The PDK used here is ASAP7 with modified .lib files: the timing, capacitance and power values were changed, while the .lef, .gds and wire RC files are unchanged. All results below are for the modified .lib, and differ from what the original PDK gives.

`src/rtl/prach_fft_framer.sv`:
```
// prach_fft_framer: buffers a gappy I/Q stream in a FIFO and emits contiguous
// NUM_FFT_LENGTH-sample bursts framed by sync_ahead_out / sync_out for the FFT.
module prach_fft_framer #(
   parameter int NUM_FFT_LENGTH = 6,
   parameter int NUM_SYNC_AHEAD = 2,
   parameter int FIFO_DEPTH     = 2*NUM_FFT_LENGTH
)(
   input  logic        clk,
   input  logic        rst,
   input  logic        enable,
   input  logic [17:0] din_dr,
   input  logic [17:0] din_di,
   input  logic        din_dv,
   output logic [17:0] dout_dr,
   output logic [17:0] dout_di,
   output logic        dout_dv,
   output logic        sync_out,
   output logic        sync_ahead_out,
   output logic        overflow,
   output logic [15:0] frame_cnt
);
   localparam int N  = NUM_FFT_LENGTH;
   localparam int A  = NUM_SYNC_AHEAD;
   localparam int D  = FIFO_DEPTH;
   localparam int AW = $clog2(D);
   localparam int CW = $clog2(D+1);
   localparam int IW = $clog2(N);
   localparam int LW = (A > 1) ? $clog2(A) : 1;
   localparam logic [IW-1:0] IDX_LAST  = IW'(N-1);
   localparam logic [IW-1:0] IDX_AHEAD = IW'(N-A-1);

   typedef enum logic [1:0] {IDLE, LEAD, BURST} state_t;

   state_t            state, state_nx;
   logic [35:0]       mem [D];
   logic [AW-1:0]     wptr, rptr;
   logic [CW-1:0]     count, owed;
   logic [CW:0]       avail;
   logic [IW-1:0]     idx;
   logic [LW-1:0]     lead;
   logic              reserved, push, wr, pop, start, avail_ok, reserve;

   always_ff @(posedge clk or posedge rst)
      if (rst) state <= IDLE;
      else     state <= state_nx;

   always_comb begin
      state_nx = (state == IDLE) ? (reserve ? LEAD : IDLE)
               : (state == LEAD) ? ((lead == '0) ? BURST : LEAD)
               : (idx == IDX_LAST && !reserved) ? IDLE : BURST;
   end

   // Decisions are taken on the edge before the cycle they show up in, so every
   // output can be a plain register; owed tracks reserved-but-unread samples.
   always_comb begin
      push     = din_dv & enable;
      pop      = (state == LEAD && lead == '0) || (state == BURST && (idx != IDX_LAST || reserved));
      start    = pop && (state == LEAD || idx == IDX_LAST);
      wr       = push && (count != CW'(D) || pop);
      avail    = {1'b0, count} + (CW+1)'(wr) - {1'b0, owed};
      avail_ok = avail >= (CW+1)'(N);
      reserve  = avail_ok && (state == IDLE || (state == BURST && idx == IDX_AHEAD));
   end

   always_ff @(posedge clk)
      if (wr) mem[wptr] <= {din_di, din_dr};

   always_ff @(posedge clk or posedge rst)
      if (rst) begin
         wptr           <= '0;
         rptr           <= '0;
         count          <= '0;
         owed           <= '0;
         idx            <= '0;
         lead           <= '0;
         reserved       <= 1'b0;
         dout_dr        <= '0;
         dout_di        <= '0;
         dout_dv        <= 1'b0;
         sync_out       <= 1'b0;
         sync_ahead_out <= 1'b0;
         overflow       <= 1'b0;
         frame_cnt      <= '0;
      end else begin
         wptr           <= wr ? ((wptr == AW'(D-1)) ? '0 : wptr + AW'(1)) : wptr;
         rptr           <= pop ? ((rptr == AW'(D-1)) ? '0 : rptr + AW'(1)) : rptr;
         count          <= count + CW'(wr) - CW'(pop);
         owed           <= owed + (reserve ? CW'(N) : '0) - CW'(pop);
         idx            <= start ? '0 : (state == BURST) ? idx + IW'(1) : idx;
         lead           <= (state == IDLE) ? LW'(A-1) : (lead != '0) ? lead - LW'(1) : lead;
         reserved       <= start ? 1'b0 : (reserve && state == BURST) ? 1'b1 : reserved;
         dout_dr        <= pop ? mem[rptr][17:0] : '0;
         dout_di        <= pop ? mem[rptr][35:18] : '0;
         dout_dv        <= pop;
         sync_out       <= start;
         sync_ahead_out <= reserve;
         overflow       <= push & ~wr;
         frame_cnt      <= frame_cnt + 16'(start);
      end
endmodule

```
`config.mk`:
```
export PLATFORM = asap7
export DESIGN_NAME = prach_fft_framer
export DESIGN_NICKNAME = d
export VERILOG_FILES = /design/src/rtl/prach_fft_framer.sv
export SDC_FILE = /design/constraint.sdc
export NUM_CORES = 1
export LEC_CHECK = 0
export BUFFER_PORTS_ARGS = -buffer_cell BUFx2_ASAP7_75t_R
export CORE_MARGIN = 2
export CORE_UTILIZATION = 60
export CORNER = TC
export CTS_CLUSTER_DIAMETER = 20
export CTS_CLUSTER_SIZE = 14
export DETAILED_ROUTE_END_ITERATION = 10
export PLACE_DENSITY = 0.8
export SYNTH_ARGS = -nofsm -noshare
export SYNTH_HDL_FRONTEND = slang
export SYNTH_SLANG_ARGS = --single-unit
export TC_NLDM_LIB_FILES = /design/modified/asap7sc7p5t_AO_RVT_TT_nldm_211120.lib /design/modified/asap7sc7p5t_INVBUF_RVT_TT_nldm_220122.lib /design/modified/asap7sc7p5t_OA_RVT_TT_nldm_211120.lib /design/modified/asap7sc7p5t_SIMPLE_RVT_TT_nldm_211120.lib /design/modified/asap7sc7p5t_SEQ_RVT_TT_nldm_220123.lib
export TNS_END_PERCENT = 100
```
`constraint.sdc`:
```
# times in ps, capacitances in fF
create_clock -name clk -period 1150 [get_ports clk]
set_clock_uncertainty 10 [all_clocks]
set_input_delay 115 -clock clk [delete_from_list [all_inputs] [get_ports clk]]
set_output_delay 115 -clock clk [all_outputs]
set_load 0.5 [all_outputs]
```
`asap7_excerpts/config.mk`:
```
# Excerpt of asap7/config.mk
# A value set with ?= is a default, which the design's own settings replace.
export DONT_USE_CELLS          = *x1p*_ASAP7* *xp*_ASAP7*
export DONT_USE_CELLS          += SDF* ICG*
export IO_PLACER_H             ?= M4
export IO_PLACER_V             ?= M5
export MIN_ROUTING_LAYER       ?= M2
export MIN_CLK_ROUTING_LAYER   ?= M4
export MAX_ROUTING_LAYER       ?= M7
```
`asap7_excerpts/tech.lef`:
```
# Excerpt of asap7/lef/asap7_tech_1x_201209.lef
LAYER M1
  TYPE ROUTING ;
  DIRECTION VERTICAL ;
  PITCH 0.036 ;
  WIDTH 0.018 ;
END M1
LAYER M2
  TYPE ROUTING ;
  DIRECTION HORIZONTAL ;
  WIDTH 0.018 ;
  PITCH 0.045 0.036 ;
END M2
LAYER M3
  TYPE ROUTING ;
  DIRECTION VERTICAL ;
  PITCH 0.036 ;
  WIDTH 0.018 ;
END M3
LAYER M4
  TYPE ROUTING ;
  DIRECTION HORIZONTAL ;
  PITCH 0.048 ;
  WIDTH 0.024 ;
END M4
LAYER M5
  TYPE ROUTING ;
  DIRECTION VERTICAL ;
  PITCH 0.048 ;
  WIDTH 0.024 ;
END M5
LAYER M6
  TYPE ROUTING ;
  DIRECTION HORIZONTAL ;
  PITCH 0.064 ;
  WIDTH 0.032 ;
END M6
LAYER M7
  TYPE ROUTING ;
  DIRECTION VERTICAL ;
  PITCH 0.064 ;
  WIDTH 0.032 ;
  TYPE ROUTING ;
  DIRECTION VERTICAL ;
END M7
# Excerpt of asap7/lef/asap7sc7p5t_28_R_1x_220121a.lef
SITE asap7sc7p5t
  CLASS CORE ;
  SIZE 0.054 BY 0.270 ;
END asap7sc7p5t
```
`asap7_excerpts/setRC.tcl`:
```
# Excerpt of asap7/setRC.tcl
# kohm/um and fF/um, for estimates until the routed wires are extracted.
set_layer_rc -layer M2 -resistance 4.62311E-02 -capacitance 1.84542E-01
set_layer_rc -layer M3 -resistance 3.63251E-02 -capacitance 1.53955E-01
set_layer_rc -layer M4 -resistance 2.03083E-02 -capacitance 1.89434E-01
set_layer_rc -layer M5 -resistance 1.93005E-02 -capacitance 1.71593E-01
set_layer_rc -layer M6 -resistance 1.18619E-02 -capacitance 1.76146E-01
set_layer_rc -layer M7 -resistance 1.25311E-02 -capacitance 1.47030E-01
set_wire_rc -signal -resistance 3.23151E-02 -capacitance 1.73323E-01
set_wire_rc -clock -resistance 5.13971E-02 -capacitance 1.44549E-01
```
`asap7_excerpts/modified/cells.lib`:
```
/* Modified .lib (not the original ASAP7 values) */
/* An excerpt, not the whole library; the values are the modified ones that the flow read. Cells:
   for some kinds of gate, the type with the most instances after synthesis (run 1). Some cells of
   the worst setup path after layout (run 1) are included. Some of that path's arcs have their delay
   table, with only the index points near the path's slews and loads. Of an arc's conditions, only
   those that set its delay on the path are kept. The other tables are samples, cut to their first
   index points. Units and nominal conditions, the same in each file, are given once. Everything
   else is left out. */
/* /design/modified/asap7sc7p5t_AO_RVT_TT_nldm_211120.lib (modified) */
library (asap7sc7p5t_AO_RVT_TT_nldm_211120) {
  delay_model : table_lookup;
  capacitive_load_unit (1,ff);
  leakage_power_unit : "1pW";
  time_unit : "1ps";
  voltage_unit : "1V";
  input_threshold_pct_fall : 50;
  input_threshold_pct_rise : 50;
  nom_voltage : 0.7;
  output_threshold_pct_fall : 50;
  output_threshold_pct_rise : 50;
  slew_lower_threshold_pct_fall : 10;
  slew_lower_threshold_pct_rise : 10;
  slew_upper_threshold_pct_fall : 90;
  slew_upper_threshold_pct_rise : 90;
  lu_table_template (delay_template_7x7_x1) {
    variable_1 : input_net_transition;
    variable_2 : total_output_net_capacitance;
  }
  cell (AO21x1_ASAP7_75t_R) {
    area : 0.08748;
    leakage_power () {
      value : 247.519;
    }
    pin (Y) {
      direction : output;
      function : "(A1 * A2) + (B)";
      max_capacitance : 46.08;
      timing () {
        related_pin : "A1";
        timing_sense : positive_unate;
        timing_type : combinational;
        cell_rise (delay_template_7x7_x1) {
          index_1 ("20, 40");
          index_2 ("1.44, 2.88, 5.76");
          values ( \
            "37.7551, 47.489, 66.1521", \
            "43.0419, 52.9421, 71.76" \
          );
        }
      }
    }
    pin (A1) {
      direction : input;
      capacitance : 0.561585;
    }
    pin (A2) {
      direction : input;
      capacitance : 0.57572;
    }
    pin (B) {
      direction : input;
      capacitance : 0.576444;
    }
  }
}
/* /design/modified/asap7sc7p5t_INVBUF_RVT_TT_nldm_220122.lib (modified) */
library (asap7sc7p5t_INVBUF_RVT_TT_nldm_211120) {
  lu_table_template (delay_template_7x7_x1) {
    variable_1 : input_net_transition;
    variable_2 : total_output_net_capacitance;
  }
  cell (BUFx2_ASAP7_75t_R) {
    area : 0.0729;
    leakage_power () {
      value : 294.68;
    }
    pin (Y) {
      direction : output;
      function : "A";
      max_capacitance : 92.16;
      timing () {
        related_pin : "A";
        timing_sense : positive_unate;
        timing_type : combinational;
        cell_rise (delay_template_7x7_x1) {
          index_1 ("5, 10");
          index_2 ("1.44, 2.88, 5.76");
          values ( \
            "25.7086, 30.7421, 39.8122", \
            "28.4073, 33.3349, 42.5714" \
          );
        }
      }
    }
    pin (A) {
      direction : input;
      capacitance : 0.443452;
    }
  }
  cell (INVx11_ASAP7_75t_R) {
    area : 0.18954;
    pin (Y) {
      direction : output;
      function : "!A";
      max_capacitance : 368.64;
      timing () {
        related_pin : "A";
        timing_sense : negative_unate;
        timing_type : combinational;
        cell_fall (delay_template_7x7_x1) {
          index_1 ("80, 160");
          index_2 ("5.76, 11.52, 23.04");
          values ( \
            "22.2321, 30.0874, 41.8546", \
            "28.1671, 39.0766, 55.4853" \
          );
        }
      }
    }
    pin (A) {
      direction : input;
      capacitance : 5.00294;
    }
  }
  cell (INVx1_ASAP7_75t_R) {
    area : 0.04374;
    leakage_power () {
      value : 103.341;
    }
    pin (Y) {
      direction : output;
      function : "!A";
      max_capacitance : 46.08;
    }
    pin (A) {
      direction : input;
      capacitance : 0.489743;
    }
  }
}
/* /design/modified/asap7sc7p5t_OA_RVT_TT_nldm_211120.lib (modified) */
library (asap7sc7p5t_OA_RVT_TT_nldm_211120) {
  lu_table_template (delay_template_7x7_x1) {
    variable_1 : input_net_transition;
    variable_2 : total_output_net_capacitance;
  }
  cell (OA211x2_ASAP7_75t_R) {
    area : 0.11664;
    leakage_power () {
      value : 247.176;
    }
    pin (Y) {
      direction : output;
      function : "(A1 * B * C) + (A2 * B * C)";
      max_capacitance : 92.16;
    }
    pin (A1) {
      direction : input;
      capacitance : 0.385593;
    }
    pin (A2) {
      direction : input;
      capacitance : 0.408357;
    }
    pin (B) {
      direction : input;
      capacitance : 0.311111;
    }
    pin (C) {
      direction : input;
      capacitance : 0.319519;
    }
  }
  cell (OAI21x1_ASAP7_75t_R) {
    area : 0.11664;
    pin (Y) {
      direction : output;
      function : "(!A1 * !A2) + (!B)";
      max_capacitance : 46.08;
      timing () {
        related_pin : "A2";
        timing_sense : negative_unate;
        timing_type : combinational;
        cell_fall (delay_template_7x7_x1) {
          index_1 ("40, 80");
          index_2 ("1.44, 2.88, 5.76");
          values ( \
            "29.9765, 38.8966, 54.6941", \
            "38.4952, 49.7083, 68.4586" \
          );
        }
      }
    }
    pin (A1) {
      direction : input;
      capacitance : 0.878796;
    }
    pin (A2) {
      direction : input;
      capacitance : 0.752473;
    }
    pin (B) {
      direction : input;
      capacitance : 0.988045;
    }
  }
}
/* /design/modified/asap7sc7p5t_SIMPLE_RVT_TT_nldm_211120.lib (modified) */
library (asap7sc7p5t_SIMPLE_RVT_TT_nldm_211120) {
  lu_table_template (delay_template_7x7_x1) {
    variable_1 : input_net_transition;
    variable_2 : total_output_net_capacitance;
  }
  power_lut_template (power_template_7x7_x1) {
    variable_1 : input_transition_time;
    variable_2 : total_output_net_capacitance;
  }
  cell (AND3x1_ASAP7_75t_R) {
    area : 0.08748;
    leakage_power () {
      value : 227.718;
    }
    pin (Y) {
      direction : output;
      function : "(A * B * C)";
      max_capacitance : 46.08;
      timing () {
        related_pin : "C";
        timing_sense : positive_unate;
        timing_type : combinational;
        cell_fall (delay_template_7x7_x1) {
          index_1 ("20, 40, 80");
          index_2 ("0.72, 1.44, 2.88");
          values ( \
            "26.6397, 30.1284, 36.5494", \
            "33.7709, 37.4072, 43.9921", \
            "43.6041, 47.4279, 54.0454" \
          );
        }
      }
    }
    pin (A) {
      direction : input;
      capacitance : 0.560267;
    }
    pin (B) {
      direction : input;
      capacitance : 0.525364;
    }
    pin (C) {
      direction : input;
      capacitance : 0.524675;
    }
  }
  cell (FAx1_ASAP7_75t_R) {
    area : 0.20412;
    leakage_power () {
      value : 324.649;
    }
    pin (CON) {
      direction : output;
      function : "(!A * !B) + (!A * !CI) + (!B * !CI)";
      max_capacitance : 46.08;
      timing () {
        related_pin : "CI";
        timing_sense : negative_unate;
        timing_type : combinational;
        when : "(!A * B)";
        cell_rise (delay_template_7x7_x1) {
          index_1 ("20, 40, 80");
          index_2 ("0.72, 1.44, 2.88");
          values ( \
            "32.0955, 40.2861, 56.1528", \
            "40.981, 49.4616, 65.3358", \
            "53.4329, 64.8575, 83.7111" \
          );
        }
      }
    }
    pin (SN) {
      direction : output;
      function : "(A * B * !CI) + (A * !B * CI) + (!A * B * CI) + (!A * !B * !CI)";
      max_capacitance : 46.08;
    }
    pin (A) {
      direction : input;
      capacitance : 1.46157;
    }
    pin (B) {
      direction : input;
      capacitance : 1.59737;
    }
    pin (CI) {
      direction : input;
      capacitance : 1.19557;
    }
  }
  cell (NAND2x1_ASAP7_75t_R) {
    area : 0.08748;
    leakage_power () {
      value : 121.343;
    }
    pin (Y) {
      direction : output;
      function : "(!A) + (!B)";
      max_capacitance : 46.08;
      timing () {
        related_pin : "A";
        timing_sense : negative_unate;
        timing_type : combinational;
        cell_rise (delay_template_7x7_x1) {
          index_1 ("5, 10, 20");
          index_2 ("0.72, 1.44, 2.88");
          values ( \
            "15.2543, 19.6117, 28.1105", \
            "17.776, 22.2764, 30.7468", \
            "23.1535, 27.5691, 36.1445" \
          );
        }
      }
      internal_power () {
        related_pin : "B";
        rise_power (power_template_7x7_x1) {
          index_1 ("5, 10");
          index_2 ("0.72, 1.44");
          values ( \
            "0.207468, 0.215721", \
            "0.199306, 0.205772" \
          );
        }
      }
    }
    pin (A) {
      direction : input;
      capacitance : 0.782245;
    }
    pin (B) {
      direction : input;
      capacitance : 0.782361;
    }
  }
  cell (NOR2x1_ASAP7_75t_R) {
    area : 0.08748;
    leakage_power () {
      value : 151.816;
    }
    pin (Y) {
      direction : output;
      function : "(!A * !B)";
      max_capacitance : 46.08;
      timing () {
        related_pin : "B";
        timing_sense : negative_unate;
        timing_type : combinational;
        cell_fall (delay_template_7x7_x1) {
          index_1 ("40, 80, 160, 320");
          index_2 ("1.44, 2.88");
          values ( \
            "22.5106, 30.1349", \
            "29.8546, 40.3701", \
            "40.0791, 54.3855", \
            "54.1469, 73.2381" \
          );
        }
      }
      internal_power () {
        related_pin : "B";
        rise_power (power_template_7x7_x1) {
          index_1 ("5, 10");
          index_2 ("0.72, 1.44, 2.88");
          values ( \
            "0.19615, 0.199994, 0.202756", \
            "0.189931, 0.195846, 0.197487" \
          );
        }
      }
    }
    pin (A) {
      direction : input;
      capacitance : 0.931265;
    }
    pin (B) {
      direction : input;
      capacitance : 0.945977;
    }
  }
  cell (OR3x1_ASAP7_75t_R) {
    area : 0.08748;
    leakage_power () {
      value : 141.265;
    }
    pin (Y) {
      direction : output;
      function : "(A) + (B) + (C)";
      max_capacitance : 46.08;
    }
    pin (A) {
      direction : input;
      capacitance : 0.656575;
    }
    pin (B) {
      direction : input;
      capacitance : 0.613899;
    }
    pin (C) {
      direction : input;
      capacitance : 0.614216;
    }
  }
  cell (OR4x1_ASAP7_75t_R) {
    area : 0.10206;
    pin (Y) {
      direction : output;
      function : "(A) + (B) + (C) + (D)";
      max_capacitance : 46.08;
      timing () {
        related_pin : "C";
        timing_sense : positive_unate;
        timing_type : combinational;
        cell_fall (delay_template_7x7_x1) {
          index_1 ("20, 40, 80");
          index_2 ("1.44, 2.88");
          values ( \
            "55.2059, 63.6397", \
            "60.1277, 68.5478", \
            "68.044, 76.7928" \
          );
        }
      }
    }
    pin (A) {
      direction : input;
      capacitance : 0.661754;
    }
    pin (B) {
      direction : input;
      capacitance : 0.612559;
    }
    pin (C) {
      direction : input;
      capacitance : 0.608032;
    }
    pin (D) {
      direction : input;
      capacitance : 0.629628;
    }
  }
  cell (TIEHIx1_ASAP7_75t_R) {
    area : 0.04374;
    leakage_power () {
      value : 1.06097;
    }
    pin (H) {
      direction : output;
      function : "1";
    }
  }
  cell (XNOR2x2_ASAP7_75t_R) {
    area : 0.16038;
    leakage_power () {
      value : 522.747;
    }
    pin (Y) {
      direction : output;
      function : "(A * B) + (!A * !B)";
      max_capacitance : 92.16;
      timing () {
        related_pin : "B";
        timing_sense : positive_unate;
        timing_type : combinational;
        when : "A";
        cell_rise (delay_template_7x7_x1) {
          index_1 ("40, 80");
          index_2 ("1.44, 2.88");
          values ( \
            "58.7735, 65.5416", \
            "73.2361, 80.1384" \
          );
        }
      }
    }
    pin (A) {
      direction : input;
      capacitance : 0.81703;
    }
    pin (B) {
      direction : input;
      capacitance : 0.789892;
    }
  }
}
/* /design/modified/asap7sc7p5t_SEQ_RVT_TT_nldm_220123.lib (modified) */
library (asap7sc7p5t_SEQ_RVT_TT_nldm_220123) {
  lu_table_template (delay_template_7x7) {
    variable_1 : input_net_transition;
    variable_2 : total_output_net_capacitance;
  }
  power_lut_template (passive_power_template_7x1) {
    variable_1 : input_transition_time;
  }
  cell (DFFASRHQNx1_ASAP7_75t_R) {
    area : 0.37908;
    pin (QN) {
      direction : output;
      function : "IQN";
      max_capacitance : 46.08;
      timing () {
        related_pin : "CLK";
        timing_sense : non_unate;
        timing_type : rising_edge;
        cell_rise (delay_template_7x7) {
          index_1 ("20, 40");
          index_2 ("2.88, 5.76, 11.52, 23.04");
          values ( \
            "100.935, 121.244, 156.234, 222.254", \
            "108.962, 129.276, 164.232, 230.478" \
          );
        }
      }
    }
    pin (CLK) {
      direction : input;
      capacitance : 0.55085;
    }
    pin (D) {
      direction : input;
      capacitance : 0.668398;
    }
    pin (RESETN) {
      direction : input;
      capacitance : 0.88035;
    }
    pin (SETN) {
      direction : input;
      capacitance : 1.28455;
    }
    ff (IQN,IQNN) {
      clear : "!SETN";
      clocked_on : "CLK";
      next_state : "!D";
      preset : "!RESETN";
    }
  }
  cell (DFFHQNx1_ASAP7_75t_R) {
    area : 0.2916;
    leakage_power () {
      value : 425.013;
    }
    pin (QN) {
      direction : output;
      function : "IQN";
      max_capacitance : 46.08;
    }
    pin (CLK) {
      direction : input;
      capacitance : 0.564936;
      internal_power () {
        when : "(!D * !QN)";
        fall_power (passive_power_template_7x1) {
          index_1 ("5, 10, 20");
          values ( \
            "0.482023, 0.47914, 0.474185" \
          );
        }
      }
    }
    pin (D) {
      direction : input;
      capacitance : 0.664998;
    }
    ff (IQN,IQNN) {
      clocked_on : "CLK";
      next_state : "!D";
    }
  }
}
```
The following results are with the modified .lib, not the original.
Use of the excerpt's cells after synthesis (run 1):

Instances and area
* DFFHQNx1: count 432, total area 125.971 um2
* NAND2x1: count 331, total area 28.956 um2
* INVx1: count 297, total area 12.991 um2
* NOR2x1: count 296, total area 25.894 um2
* AO21x1: count 224, total area 19.596 um2
* OA211x2: count 216, total area 25.194 um2
* BUFx2: count 137, total area 9.987 um2
* OR3x1: count 123, total area 10.760 um2
* DFFASRHQNx1: count 79, total area 29.947 um2
* AND3x1: count 44, total area 3.849 um2
* XNOR2x2: count 26, total area 4.170 um2
* OR4x1: count 10, total area 1.021 um2
* OAI21x1: count 5, total area 0.583 um2
* FAx1: count 4, total area 0.816 um2
* INVx11: count 2, total area 0.379 um2
* TIEHIx1: count 1, total area 0.044 um2
* other types (29): count 461, total area 53.931 um2
* all cells: count 2688, total area 354.090 um2

Cell delays on the worst setup path of the routed design (run 1):

Loads are pin plus wire capacitance. Wire resistance can move a delay away from a plain table lookup.

* kind: register -> register
* clock arrival at the launching flip-flop: 142.6 ps

Arcs
* DFFASRHQNx1: arc CLK to QN, edges rise to rise, input wire delay 0.0 ps, input slew 20.3 ps, fanout 6, load capacitance 9.67 fF, arc delay 144.9 ps
* INVx11: arc A to Y, edges rise to fall, input wire delay 0.4 ps, input slew 143.5 ps, fanout 5, load capacitance 5.05 fF, arc delay 25.5 ps
* OR4x1: arc C to Y, edges fall to fall, input wire delay 1.0 ps, input slew 35.5 ps, fanout 2, load capacitance 1.72 fF, arc delay 60.6 ps
* AO211x2: arc B to Y, edges fall to fall, input wire delay 0.1 ps, input slew 29.0 ps, fanout 6, load capacitance 5.60 fF, arc delay 61.9 ps
* AO21x1: arc A2 to Y, edges fall to fall, input wire delay 0.4 ps, input slew 41.4 ps, fanout 2, load capacitance 2.18 fF, arc delay 55.7 ps
* FAx1: arc A to CON, edges fall to rise, input wire delay 0.1 ps, input slew 33.9 ps, fanout 2, load capacitance 2.06 fF, arc delay 53.2 ps
* NOR2x1: arc B to Y, edges rise to fall, input wire delay 0.2 ps, input slew 92.8 ps, fanout 3, load capacitance 2.44 fF, arc delay 39.1 ps
* OA21x2: arc A2 to Y, edges fall to fall, input wire delay 0.2 ps, input slew 50.2 ps, fanout 1, load capacitance 0.99 fF, arc delay 62.6 ps
* OAI21x1: arc A2 to Y, edges fall to rise, input wire delay 0.1 ps, input slew 19.1 ps, fanout 1, load capacitance 0.64 fF, arc delay 24.0 ps
* AO21x1: arc A1 to Y, edges rise to rise, input wire delay 0.0 ps, input slew 26.3 ps, fanout 3, load capacitance 2.41 fF, arc delay 45.9 ps
* OAI21x1: arc A2 to Y, edges rise to fall, input wire delay 0.2 ps, input slew 42.0 ps, fanout 3, load capacitance 2.90 fF, arc delay 39.4 ps
* AND3x1: arc C to Y, edges fall to fall, input wire delay 0.3 ps, input slew 71.0 ps, fanout 3, load capacitance 2.68 fF, arc delay 50.7 ps
* XNOR2x1: arc B to Y, edges fall to fall, input wire delay 0.3 ps, input slew 29.7 ps, fanout 1, load capacitance 1.46 fF, arc delay 49.9 ps
* FAx1: arc CI to CON, edges fall to rise, input wire delay 0.1 ps, input slew 36.5 ps, fanout 1, load capacitance 0.93 fF, arc delay 41.9 ps
* XNOR2x2: arc B to Y, edges rise to rise, input wire delay 0.1 ps, input slew 57.8 ps, fanout 1, load capacitance 1.44 fF, arc delay 65.2 ps
* XNOR2x1: arc B to Y, edges rise to rise, input wire delay 0.1 ps, input slew 24.0 ps, fanout 1, load capacitance 0.84 fF, arc delay 42.5 ps

* data arrival time: 1009.4 ps
* data required time: 1252.9 ps
* path slack: 243.5 ps

The following results are with the modified .lib, not the original.
==> results of run 1 <==
## cell usage after synthesis (5+ instances only)
cell	count	share of area (%)
AND2x2	21	0.52
AND2x4	32	1.3
AND3x1	44	1.1
AND5x2	8	0.66
AO21x1	224	5.5
AO21x2	152	4.4
AOI21x1	5	0.16
BUFx12f	11	0.82
BUFx2	137	2.8
BUFx3	36	0.89
BUFx4f	7	0.23
BUFx6f	39	1.6
DFFASRHQNx1	79	8.5
DFFHQNx1	432	36
INVx1	297	3.7
INVx2	5	0.082
NAND2x1	331	8.2
NOR2x1	296	7.3
OA211x2	216	7.1
OA21x2	112	3.2
OAI21x1	5	0.16
OR3x1	123	3.0
OR4x1	10	0.29
XNOR2x2	26	1.2
## cells by family (layout without fill, tap and decap cells)
family,count (synthesis),count (layout),share of synthesized area (%)
AOI/OAI and AO/OA,722,722,21.0
xor gates and xnor gates,31,31,1.42
adders and majority gates,5,5,0.268
buffers and inverters,536,493,10.3
DFF,511,511,44.0
other,1,79,0.0124
and+or+nand+nor,882,882,23.0
## sequential cells by signal, summed over array words and instances, names as in the netlist
signal / count
sync_out: 1
state: 2
dout_dr: 18
mem: 432
owed: 4
wptr: 4
reserved: 1
rptr: 4
dout_dv: 1
overflow: 1
idx: 3
frame_cnt: 16
count: 4
sync_ahead_out: 1
dout_di: 18
lead: 1
## report_power, final
group	switching [W]	total, W	internal [W]
sequential	0.000169	0.000988	0.000819
clock	0.000204	0.000435	0.000231
combinational	0.000530	0.00115	0.000616
total	0.000903	0.00257	0.00167
## metal layers
layer	track usage, %	up-vias
M6	0	0
M7	0	-
M2	22.6	12300
M5	1.66	0
M1	-	8672
M4	1.71	121
M3	20.6	1189
## per-stage QoR
stage	power, W	instances	hold slack [ps]
after detailed placement	0.00215	2834	82.6
after global placement	0.00212	2834	81.2
after floorplan	0.00203	2766	77.2
after CTS	0.00257	2901	6.98
after global routing	0.00267	2901	5.66
final	0.00257	2901	10.4
## final timing paths
| check | slack [ps] | end | cells past startpoint | from |
|---|---|---|---|---|
| hold / removal | 10 | dout_dr[0]$_DFF_PP0_ | 3 | rst |
| max in group asynchronous | 912 | dout_di[8]$_DFF_PP0_ | 4 | rst |
| setup reg to reg | 243 | owed[3]$_DFF_PP0_ | 15 | count[1]$_DFF_PP0_ |
| setup / recovery | 243 | owed[3]$_DFF_PP0_ | 15 | count[1]$_DFF_PP0_ |
| min in group clk | 26 | mem[10][27]$_DFFE_PP_ | 2 | din_di[9] |
| hold reg to reg | 83 | reserved$_DFFE_PP0P_ | 1 | reserved$_DFFE_PP0P_ |
## cells in the final DEF, fill, tap and decap left out, types with 32 or more instances in the layout
cell type,count
DFFASRHQNx1,79
OR3x1,123
OA211x2,216
BUFx2,117
INVx1,293
NOR2x1,296
DFFHQNx1,432
AND2x4,32
AO21x1,224
OA21x2,112
TIEHIx1,79
AO21x2,152
NAND2x1,331
BUFx16f,38
AND3x1,44
## layout make-up
class	instances	area (um2)
Multi-Input combinational cell	1640	162
Fill cell	2867	216
Timing Repair Buffer	121	9.77
Inverter	306	14.0
Tap cell	178	5.19
Clock inverter	2	0.642
Clock buffer	64	14.6
Sequential cell	511	156
Tie cell	79	3.46
## tightest hold or removal path, delay by kind of cell
kind | cells | cell delay (ps)
buffers and inverters | 3 | 108
==> impl_metrics.yaml, run 1 <==
power:
  peakVddDrop_v: 0.00245
  power_density_nw_per_um2: 7040
  cellLeakagePower_nw: 538
routing:
  route.m3.wl_um: 3310
  vias: 22300
  drtAntennaViolNets: 0
  wl_per_cell_um: 2.26
  vias_per_cell: 7.69
  m4WireLength_um: 602
  wirelength_m2_um: 2500
  drt_iter0_drc: 532
  wl_um: 6550
  drc: 0
  top_layer: "M5"
  first_pass_iters: 4
place:
  post-place-ws_ps: 255
  gp_congestion: 0.543
  hpwl_um: 3700
  numPortBuffers: 95
  post_dp_cell_area_um2: 350
cells_and_area:
  areaGrowthSynthToFinish_pct: 3.17
  drive_above_1_share_pct: 28.6
  diodes: 0
  utilization_pct: 62.8
  final_cell_area_um2: 365
  nets: 2745
synthesis:
  ys.flop_type: "DFFHQNx1"
  synth_cell_types: 45
  syn_area_per_cell_um2: 0.132
  syn_inst: 2688
  yosysWarnings: 1
  seq_area_frac_synth_pct: 44.0
  synthArstFlopShare_pct: 15.5
  syn_area_um2: 354
  ys_ff_latch: 511
cts:
  clk_pin_slew_worst_paths_ps: 21
  clock-sinks: 511
  cts_resized: 0
  cts_buffers: 42
  postCtsSetupBuffers: 0
  cts_hold_buf: 1
  cts_tree: "done"
  clkLatencyLatePin_ps: 144
  h-tree-depth: 2
  cts_root_buffer: "BUFx8"
  cts_buffer_depth: 3
sta:
  slew_viol_final: 0
  worstMarginPinSlew_ps: 283
  min_period_over_period_pct: 78.8
  slew-limit-headroom_pct: 11.6
  timing.fmax_ghz: 1.10
  rsz0062_at_grt: "no"
  period_minus_slack_ps: 907
  setup_ws_ps: 243
  hold_violations: 0
  tns_ps: 0
  finalSetupViolCount: 0
worst_setup_path:
  path_cells: "INVx11, OR4x1, AO211x2, AO21x1, FAx1, NOR2x1, OA21x2, OAI21x1, AO21x1, OAI21x1, AND3x1, XNOR2x1, FAx1, XNOR2x2, XNOR2x1"
  cp-end-kind: "register"
  critPathMaxStageDelay_ps: 145
  crit_path_max_fanout: 6
  arrival_ps: 1009
  critPathKind: "reg -> reg"
  crit_buf_inv: 1
  crit_path_start_kind: "register"
  cp_top_family: "compound AO/OA/AOI/OAI gates"
  cp.required_ps: 1253
  slowest_stage: "DFFASRHQNx1"
outcome:
  outcome: "complete, no violations"
floorplan:
  die_x_um: 28.3
  core_area_um2: 581
  ioPinCount: 96
  die_h_um: 28.3
  fp-row-count: 89
  start_util_pct: 60.9
  dieArea_um2: 800
global_route:
  grt-ovfl-total: 0
  grt_pass1_vias: 20200
  grt_start_max_net_pins: 146
  grt_pass1_wl_um: 10300
  grt_use_total_pct: 9.64
min_path:
  worst_hold_path_type: "in -> async"
job:
  drv_cap: 0
(Power assumes the default switching activity.)
==> run 2: changes to the inputs <==
CORE_UTILIZATION = 56   (was 60)
PLACE_DENSITY = 0.78   (was 0.8)
clock period = 730 ps   (was 1150 ps; I/O delays follow)
The following results are with the modified .lib, not the original.
==> impl_metrics.yaml, run 2 (synthesized netlist as in run 1, its figures left out) <==
outcome:
  outcome: "finished with violations"
  violations: "negative setup slack"
sta:
  rsz0062_at_grt: "yes"
  min_period_over_period_pct: 111
  finalSetupViolCount: 1
  slew-limit-headroom_pct: 16.5
  timing.fmax_ghz: 1.23
  slew_viol_final: 0
  setup_ws_ps: -81.9
  period_minus_slack_ps: 812
  worstMarginPinSlew_ps: 267
  hold_violations: 0
routing:
  drt_iter0_drc: 580
  m4WireLength_um: 571
  top_layer: "M5"
  vias_per_cell: 7.57
  route.m3.wl_um: 3300
  vias: 22700
  first_pass_iters: 4
  wl_per_cell_um: 2.21
  wirelength_m2_um: 2630
  drtAntennaViolNets: 0
  wl_um: 6640
  drc: 0
worst_setup_path:
  cp.required_ps: 835
  crit_path_max_fanout: 3
  critPathKind: "reg -> reg"
  arrival_ps: 917
  r2r_cells: 16
  cp-end-kind: "register"
  r2r_setup_slack_ps: -82
  crit_path_start_kind: "register"
  r2r-end: "owed[3]$_DFF_PP0_"
  r2r-start: "count[1]$_DFF_PP0_"
power:
  cellLeakagePower_nw: 569
  power_density_nw_per_um2: 11000
  peakVddDrop_v: 0.00396
cts:
  cts_buffer_depth: 3
  clk_pin_slew_worst_paths_ps: 22
  h-tree-depth: 2
  clock-sinks: 511
  cts_root_buffer: "BUFx8"
  cts_tree: "done"
  clkLatencyLatePin_ps: 147
  cts_buffers: 42
floorplan:
  fp-row-count: 92
  core_area_um2: 622
  die_h_um: 29.1
  start_util_pct: 56.9
  dieArea_um2: 849
  ioPinCount: 96
  die_x_um: 29.1
place:
  hpwl_um: 4030
  numPortBuffers: 95
  post-place-ws_ps: -90.3
  post_dp_cell_area_um2: 356
  gp_congestion: 0.560
  dp_cells: 2895
cells_and_area:
  final_cells: 3003
  seq_area_um2: 156
  final_common_cell: "DFFHQNx1"
  multi_input_area_um2: 162
  final_cell_mix: "432 x DFFHQNx1, 331 x NAND2x1, 296 x NOR2x1"
  diodes: 0
  largest_reg_flops: 432
  n_fill_cell: 3082
  reg_top3: "mem x432, dout_di x18, dout_dr x18"
  nets: 2841
  final_cell_area_um2: 374
  regMostFlops: "mem"
  drive_above_1_share_pct: 31.1
  areaGrowthSynthToFinish_pct: 5.73
min_path:
  holdPathStages: 3
  worst_hold_path_type: "in -> reg"
  holdPathEnd: "mem[1][26]$_DFFE_PP_"
  worstHoldStart: "din_di[8]"
global_route:
  grt-ovfl-total: 0
  grt_pass1_vias: 20600
  grt_pass1_wl_um: 10400
  grt_use_total_pct: 9.10
  grt_start_max_net_pins: 109
job:
  drv_cap: 0
==> run 2: area by class of cell <==
type	count	share of cell area [%]
Tap cell	184	1.43
Clock inverter	3	0.203
Timing Repair Buffer	217	4.97
Sequential cell	511	41.6
Multi-Input combinational cell	1640	43.2
Tie cell	79	0.923
Clock buffer	63	3.88
Inverter	306	3.73
==> run 2: power breakdown <==
group	switching [W]	total [W]	internal (W)
Sequential	0.000255	0.00154	0.00129
Combinational	0.000865	0.00188	0.00102
Clock	0.000328	0.000693	0.000365
==> run 2: per-stage QoR <==
step / power, W / setup TNS (ps) / hold slack [ps] / utilization, %
6_report: 0.00412 / -81.9 / 10.2 / 60.2
5_1_grt: 0.00427 / -123 / 1.94 / 60.2
4_1_cts: 0.00412 / -80.2 / 1.74 / 60.1
3_5_place_dp: 0.00343 / -95.1 / 90.2 / 57.2
3_3_place_gp: 0.00340 / -77.8 / 90.1 / 57.2
2_1_floorplan: 0.00320 / -106 / 77.2 / -
==> run 2: worst max-delay path: stages (launching register included) <==
cell,delay (ps)
DFFASRHQNx1,86
BUFx6f,38
INVx11,11
OR4x1,56
AO211x2,48
AO21x1,45
FAx1,50
NOR2x1,37
OA21x2,55
OAI21x1,23
AO21x1,44
OAI21x1,34
AND3x2,46
XNOR2x1,45
FAx1,43
XNOR2x2,82
XNOR2x1,27
==> run 2: per-layer routing <==
metal  GRT usage [%]  vias to the layer above
M1                 -                     8861
M2              22.2                    12600
M3              19.0                     1179
M4              1.32                      144
M5              1.55                        0
M6                 0                        0
M7                 0                        -
==> run 2: worst max path at each step <==
| stage | from | to | slack, ps | cells after the start |
|---|---|---|---|---|
| detailed placement | count[1]$_DFF_PP0_ | owed[3]$_DFF_PP0_ | -90 | 15 |
| global route | count[1]$_DFF_PP0_ | owed[3]$_DFF_PP0_ | -100 | 16 |
| finish | count[1]$_DFF_PP0_ | owed[3]$_DFF_PP0_ | -82 | 16 |
| CTS | count[1]$_DFF_PP0_ | owed[3]$_DFF_PP0_ | -80 | 16 |
| floorplan | state[0]$_DFF_PP0_ | owed[3]$_DFF_PP0_ | -91 | 15 |
| global placement | count[1]$_DFF_PP0_ | owed[3]$_DFF_PP0_ | -78 | 15 |
==> run 2: repair_timing <==
action | in CTS | in global routing
setup buffers | 1 | 2
pin swaps | 7 | 2
gates resized for setup | 1 | 0
hold buffers | 39 | 0
setup endpoints to repair | 2 | 2
hold endpoints to repair | 459 | 0
==> run 3: changes to the inputs <==
ABC_CLOCK_PERIOD_IN_PS = 730   (was unset)
CORE_ASPECT_RATIO = 1.75   (was unset)
The following results are with the modified .lib, not the original.
==> impl_metrics.yaml, run 3 (synthesized netlist as in run 1, its figures left out) <==
outcome:
  outcome: "finished with violations"
  violations: "negative setup slack"
power:
  peakVddDrop_v: 0.00369
  comb_power_share_pct: 45.7
  cellLeakagePower_nw: 571
  p_sw_w: 0.00145
  switching_share_pct: 34.9
  power.internal_w: 0.00270
  power_density_nw_per_um2: 11000
  p_clk_share_pct: 17.0
  power_frac_seq_pct: 37.3
cts:
  clkLatencyLatePin_ps: 145
  cts_tree: "done"
  cts_buffer_depth: 3
  h-tree-depth: 2
  cts_root_buffer: "BUFx8"
  cts_buffers: 42
  clk_pin_slew_worst_paths_ps: 23
  clock-sinks: 511
cells_and_area:
  final_common_cell: "DFFHQNx1"
  nets: 2846
  reg_top3: "mem x432, dout_di x18, dout_dr x18"
  areaGrowthSynthToFinish_pct: 6.42
  regMostFlops: "mem"
  drive_above_1_share_pct: 31.3
  n_fill_cell: 3041
  diodes: 0
  final_cell_area_um2: 377
  final_cell_mix: "432 x DFFHQNx1, 331 x NAND2x1, 296 x NOR2x1"
  largest_reg_flops: 432
worst_setup_path:
  path_cells: "BUFx6f, INVx11, OR4x1, AO211x2, AO21x1, FAx1, NOR2x1, OA21x2, OAI21x1, AO21x1, OAI21x1, AND3x2, XNOR2x1, FAx1, XNOR2x2, XNOR2x1"
  crit_path_start_kind: "register"
  cp-end-kind: "register"
  cp_top_family: "compound AO/OA/AOI/OAI gates"
  crit_buf_inv: 2
  arrival_ps: 922
  slowest_stage: "DFFASRHQNx1"
  crit_path_max_fanout: 3
  critPathMaxStageDelay_ps: 86
  critPathKind: "reg -> reg"
  cp.required_ps: 837
place:
  numPortBuffers: 95
  post_dp_cell_area_um2: 358
  gp_congestion: 0.580
  hpwl_um: 4140
routing:
  wl_um: 6760
  wirelength_m2_um: 2450
  drc: 0
  drt_iter0_drc: 485
  vias: 22400
  first_pass_iters: 6
  drtAntennaViolNets: 0
  m4WireLength_um: 558
  vias_per_cell: 7.31
  wl_per_cell_um: 2.20
  route.m3.wl_um: 3620
sta:
  slew-limit-headroom_pct: 5.23
  setup_ws_ps: -85.8
  rsz0062_at_grt: "yes"
  hold_violations: 0
  worstMarginPinSlew_ps: 303
  timing.hold.ws_ps: 13.6
  period_minus_slack_ps: 816
  min_period_over_period_pct: 112
  timing.fmax_ghz: 1.23
  finalSetupViolCount: 2
  slew_viol_final: 0
floorplan:
  fp-row-count: 122
  die_h_um: 37.3
  start_util_pct: 56.7
  die_x_um: 23.0
  core_area_um2: 624
  ioPinCount: 96
  dieArea_um2: 857
global_route:
  grt_pass1_wl_um: 10700
  grt_start_max_net_pins: 116
  grt_pass1_vias: 21100
  grt-ovfl-total: 0
  grt_use_total_pct: 9.31
min_path:
  worst_hold_path_type: "in -> reg"
job:
  drv_cap: 0
run 3: final cells by class:
type                            instances  area (um2)  share of cell area (%)
Clock buffer                           69        15.5                    4.10
Tie cell                               79        3.46                   0.917
Sequential cell                       511         156                    41.4
Tap cell                              244        7.12                    1.89
Timing Repair Buffer                  222        18.8                    4.99
Clock inverter                          1       0.321                  0.0851
Inverter                              306        14.0                    3.71
Multi-Input combinational cell       1640         162                    42.9
run 3: metrics by stage:
step | std cells | setup TNS (ps) | worst slack [ps] | util (%) | power, W
2_1_floorplan | 2766 | -106 | -91.1 | - | 0.00320
3_3_place_gp | 2957 | -106 | -93.1 | 57.3 | 0.00340
3_5_place_dp | 2957 | -133 | -104 | 57.3 | 0.00344
4_1_cts | 3071 | -107 | -93.2 | 60.3 | 0.00415
5_1_grt | 3072 | -140 | -109 | 60.4 | 0.00430
6_report | 3072 | -93.3 | -85.8 | 60.4 | 0.00414
run 3: repair_timing:
item,in CTS,in global routing
gates resized for setup,1,0
hold buffers,40,0
hold endpoints to repair,478,0
setup buffers,4,1
pin swaps,10,8
endpoints found under the setup margin,2,2
run 3: power by group through the flow:
stage / sequential (W) / combinational, W / clock, W
after floorplan: 0.00154 / 0.00165 / 0
after global placement: 0.00157 / 0.00183 / 0
after detailed placement: 0.00158 / 0.00186 / 0
after CTS: 0.00155 / 0.00189 / 0.000710
after global routing: 0.00157 / 0.00199 / 0.000736
final: 0.00154 / 0.00190 / 0.000705
run 3: final timing paths:
| kind | end | start | depth (start not counted) | slack [ps] |
|---|---|---|---|---|
| min reg2reg | mem[11][20]$_DFFE_PP_ | mem[11][20]$_DFFE_PP_ | 2 | 93 |
| min | mem[2][34]$_DFFE_PP_ | din_di[16] | 3 | 14 |
| min in group asynchronous | frame_cnt[0]$_DFF_PP0_ | rst | 5 | 25 |
| max in group asynchronous | dout_dr[16]$_DFF_PP0_ | rst | 6 | 473 |
| max reg2reg | owed[3]$_DFF_PP0_ | count[1]$_DFF_PP0_ | 16 | -86 |
| max | owed[3]$_DFF_PP0_ | count[1]$_DFF_PP0_ | 16 | -86 |
run 3: worst min-delay path: stages:
cell and delay [ps]:
BUFx2 22, BUFx2 43, AO21x1 48
run 3: per-layer routing:
metal,vias up,share of wire (%),GRT usage (%)
M1,8875,-,-
M5,0,1.9,1.56
M6,0,0,0
M3,1080,54,21.1
M7,-,0,0
M4,115,8.3,1.43
M2,12400,36,20.5
